--- config.mk ---
export PLATFORM = asap7
export DESIGN_NAME = calc2_port_master_flat
export DESIGN_NICKNAME = d
export VERILOG_FILES = /design/src/rtl/calc2_pkg.sv /design/src/rtl/calc2_port_master_if.sv /design/src/rtl/calc2_tag_rob.sv /design/src/rtl/calc2_port_master.sv /design/src/flat_wrapper.sv
export SDC_FILE = /design/constraint.sdc
export NUM_CORES = 1
export LEC_CHECK = 0
export BUFFER_PORTS_ARGS = -buffer_cell BUFx2_ASAP7_75t_R
export CAP_MARGIN = 0
export CORE_MARGIN = 1
export CORE_UTILIZATION = 38
export CORNER = BC
export CTS_CLUSTER_DIAMETER = 25
export DETAILED_ROUTE_END_ITERATION = 7
export PLACE_DENSITY = 0.69
export SKIP_CTS_REPAIR_TIMING = 1
export SLEW_MARGIN = 10
export SYNTH_ARGS = -nofsm -noshare
export SYNTH_HDL_FRONTEND = slang
export SYNTH_SLANG_ARGS = --single-unit
--- constraint.sdc ---
# times in ps, capacitances in fF
create_clock -name c_clk -period 2190 [get_ports c_clk]
set_input_delay 219 -clock c_clk [delete_from_list [all_inputs] [get_ports c_clk]]
set_output_delay 219 -clock c_clk [all_outputs]
set_load 10 [all_outputs]
--- src/rtl/calc2_pkg.sv ---
// Shared calc2 types: command/response encodings, tag-slot state and issue FSM states.
package calc2_pkg;

   localparam int unsigned NUM_TAGS = 4;
   localparam int unsigned TAG_W    = 2;
   localparam int unsigned CMD_W    = 4;
   localparam int unsigned RESP_W   = 2;
   localparam int unsigned CNT_W    = 3;

   typedef enum logic [CMD_W-1:0] {
      CMD_NOP = 4'd0,
      CMD_ADD = 4'd1,
      CMD_SUB = 4'd2,
      CMD_SHL = 4'd5,
      CMD_SHR = 4'd6
   } cmd_e;

   typedef enum logic [RESP_W-1:0] {
      RESP_NONE = 2'd0,
      RESP_OK   = 2'd1,
      RESP_ERR  = 2'd2,
      RESP_RSVD = 2'd3
   } resp_e;

   typedef enum logic [1:0] {
      SLOT_FREE = 2'd0,
      SLOT_PEND = 2'd1,
      SLOT_DONE = 2'd2
   } slot_state_e;

   typedef enum logic {
      ISSUE_IDLE = 1'b0,
      ISSUE_OP2  = 1'b1
   } issue_state_e;

   // Per-tag bookkeeping; result data is kept separately because its width is a parameter.
   typedef struct packed {
      slot_state_e       state;
      logic [CMD_W-1:0]  cmd;
      logic [RESP_W-1:0] resp;
   } slot_meta_t;

endpackage

--- src/rtl/calc2_port_master_if.sv ---
// Client-side and calc2-side signals of one calc2 port master.
interface calc2_port_master_if #(parameter int unsigned DATA_W = 32);

   logic              req_valid;
   logic              req_ready;
   logic [3:0]        req_cmd;
   logic [DATA_W-1:0] req_op1;
   logic [DATA_W-1:0] req_op2;
   logic [3:0]        cmd_out;
   logic [DATA_W-1:0] data_out;
   logic [1:0]        tag_out;
   logic [1:0]        dut_resp;
   logic [DATA_W-1:0] dut_data;
   logic [1:0]        dut_tag;
   logic              rsp_valid;
   logic              rsp_ready;
   logic [DATA_W-1:0] rsp_data;
   logic [1:0]        rsp_resp;
   logic [3:0]        rsp_cmd;
   logic [2:0]        inflight;
   logic              err_spurious;

   modport master (
      input  req_valid, req_cmd, req_op1, req_op2,
      input  dut_resp, dut_data, dut_tag, rsp_ready,
      output req_ready, cmd_out, data_out, tag_out,
      output rsp_valid, rsp_data, rsp_resp, rsp_cmd, inflight, err_spurious
   );

   modport slave (
      output req_valid, req_cmd, req_op1, req_op2,
      output dut_resp, dut_data, dut_tag, rsp_ready,
      input  req_ready, cmd_out, data_out, tag_out,
      input  rsp_valid, rsp_data, rsp_resp, rsp_cmd, inflight, err_spurious
   );

endinterface

--- src/rtl/calc2_tag_rob.sv ---
// Four-slot tag reorder buffer: response capture by tag, in-order delivery from the head.
module calc2_tag_rob
   import calc2_pkg::*;
#(
   parameter int unsigned DATA_W = 32
) (
   input  logic              clk,
   input  logic              rst,
   input  logic              alloc_en,
   input  logic [TAG_W-1:0]  alloc_idx,
   input  logic [CMD_W-1:0]  alloc_cmd,
   output logic              alloc_free,
   input  logic [RESP_W-1:0] cap_resp,
   input  logic [TAG_W-1:0]  cap_tag,
   input  logic [DATA_W-1:0] cap_data,
   input  logic              pop_ready,
   output logic              rsp_valid,
   output logic [DATA_W-1:0] rsp_data,
   output logic [RESP_W-1:0] rsp_resp,
   output logic [CMD_W-1:0]  rsp_cmd,
   output logic [CNT_W-1:0]  inflight,
   output logic              err_spurious
);

   slot_meta_t        meta [NUM_TAGS];
   logic [DATA_W-1:0] data [NUM_TAGS];
   logic [TAG_W-1:0]  head_ptr;
   logic              pop;
   logic [CNT_W-1:0]  occ;

   assign alloc_free = (meta[alloc_idx].state == SLOT_FREE);
   assign rsp_valid  = (meta[head_ptr].state == SLOT_DONE);
   assign rsp_data   = data[head_ptr];
   assign rsp_resp   = meta[head_ptr].resp;
   assign rsp_cmd    = meta[head_ptr].cmd;
   assign pop        = rsp_valid & pop_ready;
   assign inflight   = occ;

   // Alloc needs FREE, capture needs PEND, pop needs DONE, so same-cycle events never collide.
   always_ff @(posedge clk or posedge rst) begin
      if (rst) begin
         for (int i = 0; i < NUM_TAGS; i++) begin
            meta[i] <= '{state: SLOT_FREE, cmd: '0, resp: '0};
            data[i] <= '0;
         end
         head_ptr     <= '0;
         err_spurious <= 1'b0;
      end else begin
         if (alloc_en) begin
            meta[alloc_idx].state <= SLOT_PEND;
            meta[alloc_idx].cmd   <= alloc_cmd;
            meta[alloc_idx].resp  <= RESP_NONE;
         end
         if (cap_resp != RESP_NONE) begin
            if (meta[cap_tag].state == SLOT_PEND) begin
               meta[cap_tag].state <= SLOT_DONE;
               meta[cap_tag].resp  <= cap_resp;
               data[cap_tag]       <= cap_data;
            end else begin
               err_spurious <= 1'b1;
            end
         end
         if (pop) begin
            meta[head_ptr].state <= SLOT_FREE;
            head_ptr             <= head_ptr + TAG_W'(1);
         end
      end
   end

   // Occupancy: count of non-FREE slots.
   always_comb begin
      occ = '0;
      for (int i = 0; i < NUM_TAGS; i++) begin
         if (meta[i].state != SLOT_FREE) occ = occ + CNT_W'(1);
      end
   end

endmodule

--- src/rtl/calc2_port_master.sv ---
// calc2 port master: serialises client operations into calc2's two-cycle tagged request protocol.
module calc2_port_master
   import calc2_pkg::*;
#(
   parameter int unsigned DATA_W = 32
) (
   input  logic                c_clk,
   input  logic                reset,
   calc2_port_master_if.master bus
);

   issue_state_e      state;
   logic [TAG_W-1:0]  alloc_ptr;
   logic [DATA_W-1:0] op2_q;
   logic              alloc_free;
   logic              accept;

   assign bus.req_ready = (state == ISSUE_IDLE) & alloc_free & ~reset;
   assign accept        = bus.req_valid & bus.req_ready;

   // Issue FSM: op1 with the command on the accept cycle, op2 with cmd 0 on the next.
   always_ff @(posedge c_clk or posedge reset) begin
      if (reset) begin
         state        <= ISSUE_IDLE;
         alloc_ptr    <= '0;
         op2_q        <= '0;
         bus.cmd_out  <= '0;
         bus.data_out <= '0;
         bus.tag_out  <= '0;
      end else begin
         case (state)
            ISSUE_IDLE: begin
               if (accept) begin
                  bus.cmd_out  <= bus.req_cmd;
                  bus.data_out <= bus.req_op1;
                  bus.tag_out  <= alloc_ptr;
                  op2_q        <= bus.req_op2;
                  alloc_ptr    <= alloc_ptr + TAG_W'(1);
                  state        <= ISSUE_OP2;
               end else begin
                  bus.cmd_out <= '0;
               end
            end
            ISSUE_OP2: begin
               bus.cmd_out  <= '0;
               bus.data_out <= op2_q;
               state        <= ISSUE_IDLE;
            end
            default: state <= ISSUE_IDLE;
         endcase
      end
   end

   calc2_tag_rob #(.DATA_W(DATA_W)) u_rob (
      .clk          (c_clk),
      .rst          (reset),
      .alloc_en     (accept),
      .alloc_idx    (alloc_ptr),
      .alloc_cmd    (bus.req_cmd),
      .alloc_free   (alloc_free),
      .cap_resp     (bus.dut_resp),
      .cap_tag      (bus.dut_tag),
      .cap_data     (bus.dut_data),
      .pop_ready    (bus.rsp_ready),
      .rsp_valid    (bus.rsp_valid),
      .rsp_data     (bus.rsp_data),
      .rsp_resp     (bus.rsp_resp),
      .rsp_cmd      (bus.rsp_cmd),
      .inflight     (bus.inflight),
      .err_spurious (bus.err_spurious)
   );

endmodule
--- src/flat_wrapper.sv ---
// flat-port wrapper written by rule: the top's interface ports become plain ports
module calc2_port_master_flat import calc2_pkg::*;
#(
   parameter int unsigned DATA_W = 32
)
  (c_clk, reset, bus_req_valid, bus_req_cmd, bus_req_op1, bus_req_op2, bus_dut_resp, bus_dut_data, bus_dut_tag, bus_rsp_ready, bus_req_ready, bus_cmd_out, bus_data_out, bus_tag_out, bus_rsp_valid, bus_rsp_data, bus_rsp_resp, bus_rsp_cmd, bus_inflight, bus_err_spurious);
  calc2_port_master_if #(.DATA_W(DATA_W)) bus_i ();
  input  logic c_clk;
  input  logic reset;
  input wire logic [$bits(bus_i.req_valid)-1:0] bus_req_valid;
  input wire logic [$bits(bus_i.req_cmd)-1:0] bus_req_cmd;
  input wire logic [$bits(bus_i.req_op1)-1:0] bus_req_op1;
  input wire logic [$bits(bus_i.req_op2)-1:0] bus_req_op2;
  input wire logic [$bits(bus_i.dut_resp)-1:0] bus_dut_resp;
  input wire logic [$bits(bus_i.dut_data)-1:0] bus_dut_data;
  input wire logic [$bits(bus_i.dut_tag)-1:0] bus_dut_tag;
  input wire logic [$bits(bus_i.rsp_ready)-1:0] bus_rsp_ready;
  output wire logic [$bits(bus_i.req_ready)-1:0] bus_req_ready;
  output wire logic [$bits(bus_i.cmd_out)-1:0] bus_cmd_out;
  output wire logic [$bits(bus_i.data_out)-1:0] bus_data_out;
  output wire logic [$bits(bus_i.tag_out)-1:0] bus_tag_out;
  output wire logic [$bits(bus_i.rsp_valid)-1:0] bus_rsp_valid;
  output wire logic [$bits(bus_i.rsp_data)-1:0] bus_rsp_data;
  output wire logic [$bits(bus_i.rsp_resp)-1:0] bus_rsp_resp;
  output wire logic [$bits(bus_i.rsp_cmd)-1:0] bus_rsp_cmd;
  output wire logic [$bits(bus_i.inflight)-1:0] bus_inflight;
  output wire logic [$bits(bus_i.err_spurious)-1:0] bus_err_spurious;
  assign bus_i.req_valid = bus_req_valid;
  assign bus_i.req_cmd = bus_req_cmd;
  assign bus_i.req_op1 = bus_req_op1;
  assign bus_i.req_op2 = bus_req_op2;
  assign bus_i.dut_resp = bus_dut_resp;
  assign bus_i.dut_data = bus_dut_data;
  assign bus_i.dut_tag = bus_dut_tag;
  assign bus_i.rsp_ready = bus_rsp_ready;
  assign bus_req_ready = bus_i.req_ready;
  assign bus_cmd_out = bus_i.cmd_out;
  assign bus_data_out = bus_i.data_out;
  assign bus_tag_out = bus_i.tag_out;
  assign bus_rsp_valid = bus_i.rsp_valid;
  assign bus_rsp_data = bus_i.rsp_data;
  assign bus_rsp_resp = bus_i.rsp_resp;
  assign bus_rsp_cmd = bus_i.rsp_cmd;
  assign bus_inflight = bus_i.inflight;
  assign bus_err_spurious = bus_i.err_spurious;
  calc2_port_master #(.DATA_W(DATA_W)) u_core (.c_clk(c_clk), .reset(reset), .bus(bus_i));
endmodule
# Yosys cells after proc, flatten, opt, wreduce, memory -nomap -nowiden
# Cells that the tools add are included.
classes:
  muxes: 47
  n_reduce_logical: 12
  addsub: 5
  bitwise_logic: 10
  order_cmp: 6
  n_eq_ne: 3
op_table:
  columns: ["cell", "count"]
  rows:
  - ["2-to-1 mux 32 bit", 8]
  - ["bitwise mux 32 bit", 6]
  - ["bitwise mux 128 bit", 1]
  - ["demux 8 bit (select 2 bit)", 6]
  - ["2-to-1 mux 8 bit", 9]
  - ["binary-select mux 32 bit (select 2 bit)", 1]
  - ["demux 32 bit (select 2 bit)", 1]
  - ["one-hot mux 32 bit (2 select lines)", 1]
  - ["binary-select mux 8 bit (select 2 bit)", 3]
  - ["nonzero test 2 bit", 5]
  - ["adder 3 x 1 -> 3 bit (second input constant)", 3]
  - [">= comparator 3 bit (second input constant)", 3]
  - ["< comparator 3 x 1 -> 1 bit (second input constant)", 3]
  - ["2-to-1 mux 3 bit", 3]
  - ["inverter 2 -> 3 bit", 3]
  - ["one-hot mux 4 bit (2 select lines)", 1]
  - ["2-to-1 mux 6 bit", 1]
  - ["AND reduction 2 bit", 3]
  - ["adder 2 x 1 -> 2 bit (second input constant)", 2]
  - ["AND 1 bit", 4]
  - ["2-to-1 mux 2 bit", 2]
  - ["2-to-1 mux 4 bit", 1]
  - ["logical AND 1 bit", 3]
  - ["inverter 1 bit", 3]
  - ["6 further kinds", 7]
totals:
  word_cells: 107
  register_bits: 236
  in_bits: 108

# Logic depth before layout (Yosys ltp)
# Gate-level depths: netlist of the first run.
depth:
  ltp_word: 15
  mapped_depth: 9

# Modules after synthesis
# From an unflattened synthesis of the first run, not the netlist that was laid out.
unflattened:
  cells_unflattened: 1244
  hier_area_um2: 180.253
modules_own_cells:
  columns: ["module", "area_per_inst_um2", "cells_per_inst", "instances"]
  rows:
  - ["calc2_tag_rob", 125.432, 853, 1]
  - ["calc2_port_master", 54.821, 391, 1]

# Worst setup path after synthesis of the first run
# No wires, ideal clock.
synth_path:
  path_kind: "input to output"
  from: "in reset"
  to: "out bus_req_ready"
  arrival_time_ps: 853.5
  cell_stages: 2
  path_buffers: 0
  setup_slack_ps: 1117.5
  path_cell_list: "INVx1 AND4x1"
synth_via:
  elab_chain_cells: 2
synth_rtl:
  columns: ["item", "line_no", "rtl"]
  rows:
  - ["from (decl)", "flat_wrapper.sv:9", "input logic reset;"]
  - ["inverter 1 bit", "calc2_port_master.sv:18", "assign bus.req_ready = (state == ISSUE_IDLE) & alloc_free & ~reset;"]
  - ["AND 1 bit", "calc2_port_master.sv:18", null]
  - ["to (decl)", "flat_wrapper.sv:18", "output wire logic [$bits(bus_i.req_ready)-1:0] bus_req_ready;"]
# Every way passes these cells.

# Worst setup path in the final report of the first run
# Same ends and word-level chain as after synthesis.

==> flow_summary.ini, run 1 <==
[synth]
yosys_warnings = 1
synthCells = 1241
yosysMostFrequentCell = DFFASRHQNx1_ASAP7_75t_R
synth_common_cells = 236 x DFFASRHQNx1_ASAP7_75t_R, 184 x OA21x2_ASAP7_75t_R, 174 x INVx1_ASAP7_75t_R, 157 x NAND2x1_ASAP7_75t_R, 89 x AO21x1_ASAP7_75t_R
ys_ff_latch = 236
synth.yosys.seq_area_share_pct = 50.0
syn_area_per_cell_sq_um = 0.144
synth_async_sr_flop_share_pct = 100
synth_unique_cells = 29
synth_top_area_cells = DFFASRHQNx1_ASAP7_75t_R 50%, OA21x2_ASAP7_75t_R 10%, NAND2x1_ASAP7_75t_R 7.7%
cell_type_with_the_largest_total_area_after_synthesis = DFFASRHQNx1_ASAP7_75t_R
synth_top_flop_cell = DFFASRHQNx1_ASAP7_75t_R
netlist_area_sq_um = 179
synth_top_area_share_pct = 50.0

[placement]
postPlaceCellArea_sq_um = 202
globalplace.congestion = 0.549
place_hpwl_microns = 2510
buffer_ports.inserted = 189

[timing]
worst_clock_skew_ps = 6.48
finalHoldViolCount = 0
timing.final.crit_share_pct = 27.4
final-max-slew-violation-count = 27
max-slew-margin-rel_pct = -2.19
worst_slew_pin_slew_ps = 327
finalCriticalPeriod_ps = 600
unrepaired_setup_endpoints_after_global_routing = false
max_clock_freq_ghz = 1.67
setup-violations-final = 0
setup_tns_ps = 0

[drt]
vias_per_cell = 7.15
route.vias.total = 12670
drt_first_iter_violations = 293
post-route-drc-count = 0
final_wl_microns = 3960
detailedRoute.firstPassIterationCount = 4
detail_route.wl_per_cell_microns = 2.23
ant_nets = 0

[die]
die_w_microns = 23.7
core_region_area_sq_um = 468
placementRows = 80
starting_density_pct = 38.3
io-pin-count = 190
die_height_microns = 23.7
fp.dieArea_sq_um = 562

[clocking]
htree_levels = 1
clk_transition_reported_paths_ps = 13
cts_num_sinks = 236
cts_tree = done
max-clock-path-buffers = 3
clock-root-buffer = BUFx8_ASAP7_75t_R
cts-buffers-inserted = 15
clk_latency_ps = 64

[grt]
remaining_overflow_grt = 0
grt_pass1_vias = 11628
grt_usage_pct = 8.34
grt_start_max_net_pins = 125
grt_first_pass_wirelength_microns = 6200

[layout]
post_route_cells_drive_above_1_share_pct = 35.1
final_instance_area_sq_um = 208
number_of_antenna_diodes = 0
syn_to_final_growth_pct = 16.1
fillers = 2324
nNetsFinal = 1713

[worst_setup_path]
cpMaxStageDelayCell = INVx3_ASAP7_75t_R
worstPathCellList = BUFx2 > INVx3 > AND4x1 > BUFx2
cp_data_required_time_ps = 1971
cp_max_fo = 72
worstPathArrival_ps = 381
path_common_cell = BUFx2_ASAP7_75t_R
timing.critical_path.to_type = output port
worst_setup_path_start_kind = input port
timing.critical_path.buf_inv = 3
crit_family = buffers and inverters
delay_of_the_slowest_cell_on_the_worst_path_ps = 59
crit_type = in2out

[power]
power_mw = 1.04
power-per-cell-area_mw_per_mm2 = 5010
p_leak_nw = 99.9
max-vdd-ir-drop_v = 0.00246

[status]
failed_checks = max-slew violations
outcome = finished with violations

[worst_hold_path]
hold_class = reg2reg

[job]
drv_cap = 0
==> area by class of cell <==
class	count	area (sq um)	area share [%]
Clock buffer	21	5.34	2.57
Tap cell	160	4.67	2.25
Multi-Input combinational cell	739	74.9	36.1
Inverter	176	7.77	3.74
Clock inverter	3	0.321	0.154
Sequential cell	236	89.5	43.1
Tie cell	236	10.3	4.97
Timing Repair Buffer	201	14.9	7.19
==> routing by layer <==
layer / up-vias / wire length (microns) / GRT usage (%)
M2: 7173 / 1460 / 19.4
M3: 734 / 1940 / 17.1
M1: 4576 / - / -
M7: - / 0 / 0
M6: 0 / 0 / 0
M4: 187 / 339 / 1.72
M5: 0 / 223 / 2.72
==> final timing paths <==
path                                                       from                                  to  slack (ps)  cells after the start
worst min-delay path                u_core.op2_q[4]$_DFFE_PP0P_  u_core.bus.data_out[4]$_DFFE_PP0P_          42                      1
worst min register to register      u_core.op2_q[4]$_DFFE_PP0P_  u_core.bus.data_out[4]$_DFFE_PP0P_          42                      1
worst max register to register  u_core.alloc_ptr[0]$_DFFE_PP0P_     u_core.alloc_ptr[0]$_DFFE_PP0P_        1770                      7
max in group asynchronous                                 reset   u_core.u_rob.data[46]$_DFFE_PP0P_        1825                      3
min in group asynchronous                                 reset     u_core.bus.cmd_out[2]$_DFF_PP0_         193                      2
worst max-delay path                                      reset                       bus_req_ready        1590                      4
==> cells by family (layout without fill, tap and decap cells) <==
| group | count (synthesis) | after routing | share of synthesized area, % |
|---|---|---|---|
| buffers and inverters | 265 | 401 | 8.19 |
| AOI/OAI and AO/OA | 387 | 387 | 23.9 |
| DFF | 236 | 236 | 50.0 |
| xor gates and xnor gates | 6 | 6 | 0.538 |
| and+or+nand+nor | 345 | 345 | 17.3 |
| other | 1 | 236 | 0.0244 |
| adders and majority gates | 1 | 1 | 0.0733 |
==> cell usage in the layout (no fill, tap or decap), types with 12 or more instances in the layout <==
master                   count
AND2x2_ASAP7_75t_R          68
AND3x1_ASAP7_75t_R          18
AND4x1_ASAP7_75t_R          36
AO21x1_ASAP7_75t_R          89
AOI21x1_ASAP7_75t_R         36
AOI221x1_ASAP7_75t_R        32
BUFx16f_ASAP7_75t_R         12
BUFx2_ASAP7_75t_R          191
DFFASRHQNx1_ASAP7_75t_R    236
INVx1_ASAP7_75t_R          172
NAND2x1_ASAP7_75t_R        156
OA211x2_ASAP7_75t_R         38
OA21x2_ASAP7_75t_R         184
OR2x2_ASAP7_75t_R           33
OR3x1_ASAP7_75t_R           14
TIEHIx1_ASAP7_75t_R        236
==> sequential cells by signal (all words and copies together), names as in the netlist <==
register and count:
u_core.u_rob.meta 32, u_core.bus.tag_out 2, u_core.op2_q 32, u_core.state 1, u_core.bus.data_out 32, u_core.alloc_ptr 2
u_core.u_rob.head_ptr 2, u_core.bus.cmd_out 4, u_core.u_rob.err_spurious 1, u_core.u_rob.data 128
==> power by group <==
| group | switching (mW) | internal [mW] | leakage [nW] |
|---|---|---|---|
| sequential | 0.0574 | 0.286 | 28.8 |
| clock | 0.0589 | 0.0686 | 5.48 |
| combinational | 0.335 | 0.236 | 65.6 |
==> metrics by stage <==
step | setup slack (ps) | util [%] | hold WS (ps) | std cells
floorplan | 1118 | - | 42.3 | 1476
global placement | 1600 | 43.2 | 43.3 | 1748
detailed placement | 1597 | 43.2 | 43.7 | 1748
CTS | 1598 | 44.4 | 42.3 | 1772
global route | 1590 | 44.4 | 43.8 | 1772
finish | 1590 | 44.4 | 41.6 | 1772
Note: power is estimated with default switching activity, not from simulation.
==> run 2, diff against run 1 <==
--- a/config.mk
+++ b/config.mk
@@ -5,6 +5,7 @@
 export SDC_FILE = /design/constraint.sdc
 export NUM_CORES = 1
 export LEC_CHECK = 0
+export ABC_AREA = 1
 export BUFFER_PORTS_ARGS = -buffer_cell BUFx2_ASAP7_75t_R
 export CAP_MARGIN = 0
 export CORE_MARGIN = 1
==> constraint.sdc (replaced) <==
# times in ps, capacitances in fF
create_clock -name c_clk -period 560 [get_ports c_clk]
set_input_delay 56 -clock c_clk [delete_from_list [all_inputs] [get_ports c_clk]]
set_output_delay 56 -clock c_clk [all_outputs]
set_load 10 [all_outputs]
==> run 2 against run 1 <==
The run now ends clean. Clock power increased to 3.8 times the previous value. Via count up 0.35%. Sequential cell count unchanged. Worst hold slack got worse by 37 ps. Sequential power rose to 3.6 times the previous value. Final cell count is 8.1% higher. Sequential share of layout area is 2.1 points lower. Synthesized cell count is 10% higher. Die area increased by 5.3%. Wire length rose by 4.8%. Critical path depth grew 3. Global-route usage grew 0.11 points. Critical endpoint is now bus_rsp_valid. Largest cell class unchanged.
==> flow_summary.ini, run 2 <==
[worst_setup_path]
crit_type = reg2out
timing.critical_path.to_type = output port
cp_data_required_time_ps = 504
worstPathArrival_ps = 353
timing.critical_path.buf_inv = 3
crit_family = simple AND/OR/NAND/NOR gates
cpMaxStageDelayCell = NOR2x1_ASAP7_75t_R
worstPathCellList = INVx1 > NOR2x1 > AOI22x1 > NAND2x1 > NAND2x1 > INVx1 > BUFx2
delay_of_the_slowest_cell_on_the_worst_path_ps = 84
worst_setup_path_start_kind = flip-flop
cp_max_fo = 41

[placement]
postPlaceCellArea_sq_um = 213
place_hpwl_microns = 2680
globalplace.congestion = 0.556
dp_cells = 1891
buffer_ports.inserted = 189
place_worst_setup_slack_ps = 211

[synth]
yosys_warnings = 1
synth_async_sr_flop_share_pct = 100
synth.yosys.seq_area_share_pct = 47.2
cell_type_with_the_largest_total_area_after_synthesis = DFFASRHQNx1_ASAP7_75t_R
synth_unique_cells = 30
synth_top_area_share_pct = 47.2
ys_ff_latch = 236
syn_area_per_cell_sq_um = 0.139
synthCells = 1365
yosysMostFrequentCell = NAND2x1_ASAP7_75t_R
netlist_area_sq_um = 189
synth_top_area_cells = DFFASRHQNx1_ASAP7_75t_R 47%, NAND2x1_ASAP7_75t_R 18%, INVx1_ASAP7_75t_R 5.3%
synth_top_flop_cell = DFFASRHQNx1_ASAP7_75t_R
synth_common_cells = 394 x NAND2x1_ASAP7_75t_R, 236 x DFFASRHQNx1_ASAP7_75t_R, 229 x INVx1_ASAP7_75t_R, 98 x NOR2x1_ASAP7_75t_R, 85 x OAI21x1_ASAP7_75t_R

[drt]
post-route-drc-count = 0
detail_route.wl_per_cell_microns = 2.17
detailedRoute.firstPassIterationCount = 4
ant_nets = 0
final_wl_microns = 4150
route.vias.total = 12714
drt_first_iter_violations = 262
vias_per_cell = 6.64

[timing]
worst_clock_skew_ps = 6.37
max_clock_freq_ghz = 2.44
final-max-slew-violation-count = 0
timing.final.crit_share_pct = 73.1
max-slew-margin-rel_pct = 26.4
finalCriticalPeriod_ps = 409
unrepaired_setup_endpoints_after_global_routing = false
worst_slew_pin_slew_ps = 235
setup-violations-final = 0
finalHoldViolCount = 0
setup_tns_ps = 0
hold_ws_ps = 4.30
setup_slack_ps = 151

[die]
die_height_microns = 24.3
io-pin-count = 190
fp.dieArea_sq_um = 592
placementRows = 82
starting_density_pct = 38.5
core_region_area_sq_um = 493
die_w_microns = 24.3

[grt]
grt_usage_pct = 8.46
grt_start_max_net_pins = 130
remaining_overflow_grt = 0
grt_first_pass_wirelength_microns = 6440
grt_pass1_vias = 11722

[layout]
post_route_cells_drive_above_1_share_pct = 16.8
final_instance_area_sq_um = 218
most-common-layout-cells = 394 x NAND2x1_ASAP7_75t_R, 236 x DFFASRHQNx1_ASAP7_75t_R, 236 x TIEHIx1_ASAP7_75t_R, 228 x INVx1_ASAP7_75t_R, 191 x BUFx2_ASAP7_75t_R
max_ffs_per_register = 128
number_of_antenna_diodes = 0
mostFrequentLayoutCell = NAND2x1_ASAP7_75t_R
nNetsFinal = 1852
finalNonFillerCells = 1915
syn_to_final_growth_pct = 15.3
utilization_pct = 44.3
top_register = u_core.u_rob.data

[clocking]
clock-root-buffer = BUFx8_ASAP7_75t_R
cts-buffers-inserted = 15
clk_transition_reported_paths_ps = 13
cts_num_sinks = 236
max-clock-path-buffers = 3
cts_tree = done
htree_levels = 1
clk_latency_ps = 65

[status]
outcome = complete, no violations

[worst_hold_path]
hold_class = in2async

[power]
power-per-cell-area_mw_per_mm2 = 17500
power_mw = 3.82
p_leak_nw = 101
max-vdd-ir-drop_v = 0.00491

[job]
drv_cap = 0
-- run 2: cells by family after synthesis --
logic type,count (synthesis),synth area share (%)
xor+xnor,5,0.423
compound gates,247,15.6
other cells,1,0.0231
flops,236,47.2
buf+inv,303,8.89
fa+ha+maj,1,0.0693
simple gates,572,27.8
-- run 2: where the power goes --
group	switching, mW	internal (mW)
registers	0.164	1.07
logic	1.40	0.691
clock network	0.232	0.257
total	1.79	2.02
-- run 2: area by class of cell --
class                   count  area (sq um)
clock buffers              20          5.10
inverters                 231          10.2
flip-flops and latches    236          89.5
clock inverters             4         0.598
tie cells                 236          10.3
repair buffers            199          14.8
fillers                  2407           274
multi-input cells         825          83.2
well taps                 164          4.78
-- run 2: layer usage --
metal,global-route usage [%],wire [microns]
M3,16.9,1980
M6,0,0
M7,0,1
M2,20.6,1580
M4,2.13,465
M5,1.86,124
-- run 2: worst paths after layout --
path                                                 endpoint  cells after the start                            startpoint  slack [ps]
setup / recovery                                bus_rsp_valid                      7  u_core.u_rob.head_ptr[1]$_DFFE_PP0P_         151
setup reg to reg           u_core.bus.data_out[1]$_DFFE_PP0P_                     10       u_core.alloc_ptr[0]$_DFFE_PP0P_         204
min in group c_clk               u_core.op2_q[14]$_DFFE_PP0P_                      2                       bus_req_op2[14]           4
hold / removal                         u_core.state$_DFF_PP0_                      2                                 reset           4
max in group asynchronous   u_core.u_rob.data[23]$_DFFE_PP0P_                      4                                 reset         354
hold reg to reg            u_core.bus.data_out[8]$_DFFE_PP0P_                      1    u_core.bus.data_out[8]$_DFFE_PP0P_          38
==> run 3, diff against run 2 <==
--- a/config.mk
+++ b/config.mk
@@ -5,7 +5,7 @@
 export SDC_FILE = /design/constraint.sdc
 export NUM_CORES = 1
 export LEC_CHECK = 0
-export ABC_AREA = 1
+export ABC_AREA = 0
 export BUFFER_PORTS_ARGS = -buffer_cell BUFx2_ASAP7_75t_R
 export CAP_MARGIN = 0
 export CORE_MARGIN = 1
==> constraint.sdc (replaced) <==
# times in ps, capacitances in fF
create_clock -name c_clk -period 420 [get_ports c_clk]
set_input_delay 42 -clock c_clk [delete_from_list [all_inputs] [get_ports c_clk]]
set_output_delay 42 -clock c_clk [all_outputs]
set_load 10 [all_outputs]
==> run 3 against run 2 <==
Wire length shrank 3.9%. Die area shrank 5.0%. Via count grew 1.3%. Utilization grew 1.3 points. Clock power grew 33%. Critical path type unchanged. Largest cell class unchanged. Largest power group unchanged.
==> flow_summary.ini, run 3 (synthesis gave the netlist of run 1 again) <==
[worst_setup_path]
crit_family = buffers and inverters
timing.critical_path.from = u_core.alloc_ptr[0]$_DFFE_PP0P_
ff2ff_path_depth = 6
worst_setup_path_start_kind = flip-flop
cp_data_required_time_ps = 378
worstPathCellList = INVx2 > AOI21x1 > AOI22x1 > BUFx3 > AND4x1 > BUFx2
worst_r2r_startpoint = u_core.alloc_ptr[0]$_DFFE_PP0P_
delay_of_the_slowest_cell_on_the_worst_path_ps = 80
timing.critical_path.to_type = output port
worst_r2r_endpoint = u_core.op2_q[29]$_DFFE_PP0P_
crit_type = reg2out
worstPathArrival_ps = 339
cp_max_fo = 71
timing.critical_path.buf_inv = 3
cpMaxStageDelayCell = DFFASRHQNx1_ASAP7_75t_R
r2r_setup_slack_ps = 126

[drt]
wirelength_m2_microns = 1420
post-route-drc-count = 0
drt_first_iter_violations = 353
detailedRoute.firstPassIterationCount = 3
route.vias.total = 12878
wl_m3_microns = 2020
detail_route.wl_per_cell_microns = 2.16
ant_nets = 0
m4WireLength_microns = 366
vias_per_cell = 6.97
final_wl_microns = 3990

[clocking]
clk_transition_reported_paths_ps = 15
clk_latency_ps = 64
max-clock-path-buffers = 3
clock-root-buffer = BUFx8_ASAP7_75t_R
htree_levels = 1
cts-buffers-inserted = 14
cts_tree = done
cts_num_sinks = 236

[die]
io-pin-count = 190
placementRows = 80
fp.dieArea_sq_um = 562
core_region_area_sq_um = 468
die_w_microns = 23.7
die_height_microns = 23.7
starting_density_pct = 38.3

[placement]
dp_cells = 1753
globalplace.congestion = 0.556
place_hpwl_microns = 2570
buffer_ports.inserted = 189

[grt]
remaining_overflow_grt = 0
grt_start_max_net_pins = 125
grt_pass1_vias = 11703
grt_first_pass_wirelength_microns = 6110
grt_usage_pct = 8.27

[layout]
fillers = 2238
nNetsFinal = 1788
post_route_cells_drive_above_1_share_pct = 38.0
multiInputGateArea_sq_um = 74.9
syn_to_final_growth_pct = 19.2
most-common-layout-cells = 261 x BUFx2_ASAP7_75t_R, 236 x DFFASRHQNx1_ASAP7_75t_R, 236 x TIEHIx1_ASAP7_75t_R, 184 x OA21x2_ASAP7_75t_R, 172 x INVx1_ASAP7_75t_R
top_register = u_core.u_rob.data
ff_latch_area_sq_um = 89.5
mostFrequentLayoutCell = BUFx2_ASAP7_75t_R
max_ffs_per_register = 128
finalNonFillerCells = 1847
number_of_antenna_diodes = 0

[timing]
setup-violations-final = 0
timing.final.crit_share_pct = 90.7
finalCriticalPeriod_ps = 381
final-max-slew-violation-count = 0
worst_slew_pin_slew_ps = 229
worst_clock_skew_ps = 6.42
unrepaired_setup_endpoints_after_global_routing = false
finalHoldViolCount = 0
max_clock_freq_ghz = 2.63
setup_tns_ps = 0
max-slew-margin-rel_pct = 28.4

[status]
outcome = complete, no violations

[power]
p_leak_nw = 104
power-per-cell-area_mw_per_mm2 = 25400
max-vdd-ir-drop_v = 0.00955
p_int_mw = 3.08
share_comb_of_total_power_pct = 55.1
power.net_switching_mw = 2.35
power_share_of_the_sequential_group_pct = 32.9
clock_power_share_pct = 12.0
sw_frac_of_total_pct = 43.2

[worst_hold_path]
endpoint_worst_hold = u_core.op2_q[29]$_DFFE_PP0P_
hold_start = bus_req_op2[29]
hold-path-cell-count = 3
hold_class = in2reg

[job]
drv_cap = 0
## run 3: cell types whose count changed in the layout (fill, tap and decap cells not counted), moves of 33 or more
cell and change:
OR2x2_ASAP7_75t_R +33, AO221x1_ASAP7_75t_R -38, AO21x1_ASAP7_75t_R +54, AO22x1_ASAP7_75t_R -38, AND4x1_ASAP7_75t_R +33, OA21x2_ASAP7_75t_R +183
OAI21x1_ASAP7_75t_R -85, NOR2x1_ASAP7_75t_R -88, NAND2x1_ASAP7_75t_R -238, OA211x2_ASAP7_75t_R +38, BUFx2_ASAP7_75t_R +70, INVx1_ASAP7_75t_R -56
## run 3: through the flow
stage	area, sq um	hold WS [ps]	utilization (%)	setup slack, ps	power [mW]
6_report	213	2.45	45.6	39.2	5.43
5_1_grt	213	-0.172	45.6	25.2	5.59
4_1_cts	208	-11.3	44.5	41.4	5.43
3_5_place_dp	203	43.8	43.3	111	4.77
3_3_place_gp	203	43.4	43.3	110	4.75
2_1_floorplan	189	40.8	-	65.4	4.35
## run 3: layer usage
layer / up-vias / track usage [%] / share of wire (%)
M4: 168 / 1.72 / 9.2
M3: 795 / 17.2 / 51
M2: 7189 / 19.2 / 36
M7: - / 0 / 0
M6: 0 / 0 / 0
M1: 4726 / - / -
M5: 0 / 2.27 / 4.4
## run 3: worst max path at each step
stage / slack (ps) / cells past startpoint / end
floorplan: 65 / 6 / u_core.alloc_ptr[1]$_DFFE_PP0P_
global placement: 110 / 6 / bus_req_ready
detailed placement: 111 / 6 / bus_req_ready
CTS: 41 / 6 / bus_req_ready
global route: 25 / 6 / bus_req_ready
finish: 39 / 6 / bus_req_ready
## run 3: final cells by class
type / instances / share of cell area [%]
sequential: 236 / 41.9
tie: 236 / 4.84
clock inverter: 3 / 0.130
clock buffer: 20 / 2.47
tap: 160 / 2.19
inverter: 176 / 3.65
multi-input combinational: 739 / 35.1
timing repair buffer: 277 / 9.71
## run 3: worst min-delay path, cell delays in order
cell and delay [ps]:
BUFx2_ASAP7_75t_R 10, BUFx2_ASAP7_75t_R 12, OA21x2_ASAP7_75t_R 16
## run 3: power groups by stage
stage	sequential, mW	clock, mW	combinational (mW)
finish	1.78	0.652	2.99
global placement	1.80	0	2.95
CTS	1.78	0.662	2.98
detailed placement	1.80	0	2.97
global route	1.81	0.686	3.10
floorplan	1.77	0	2.58
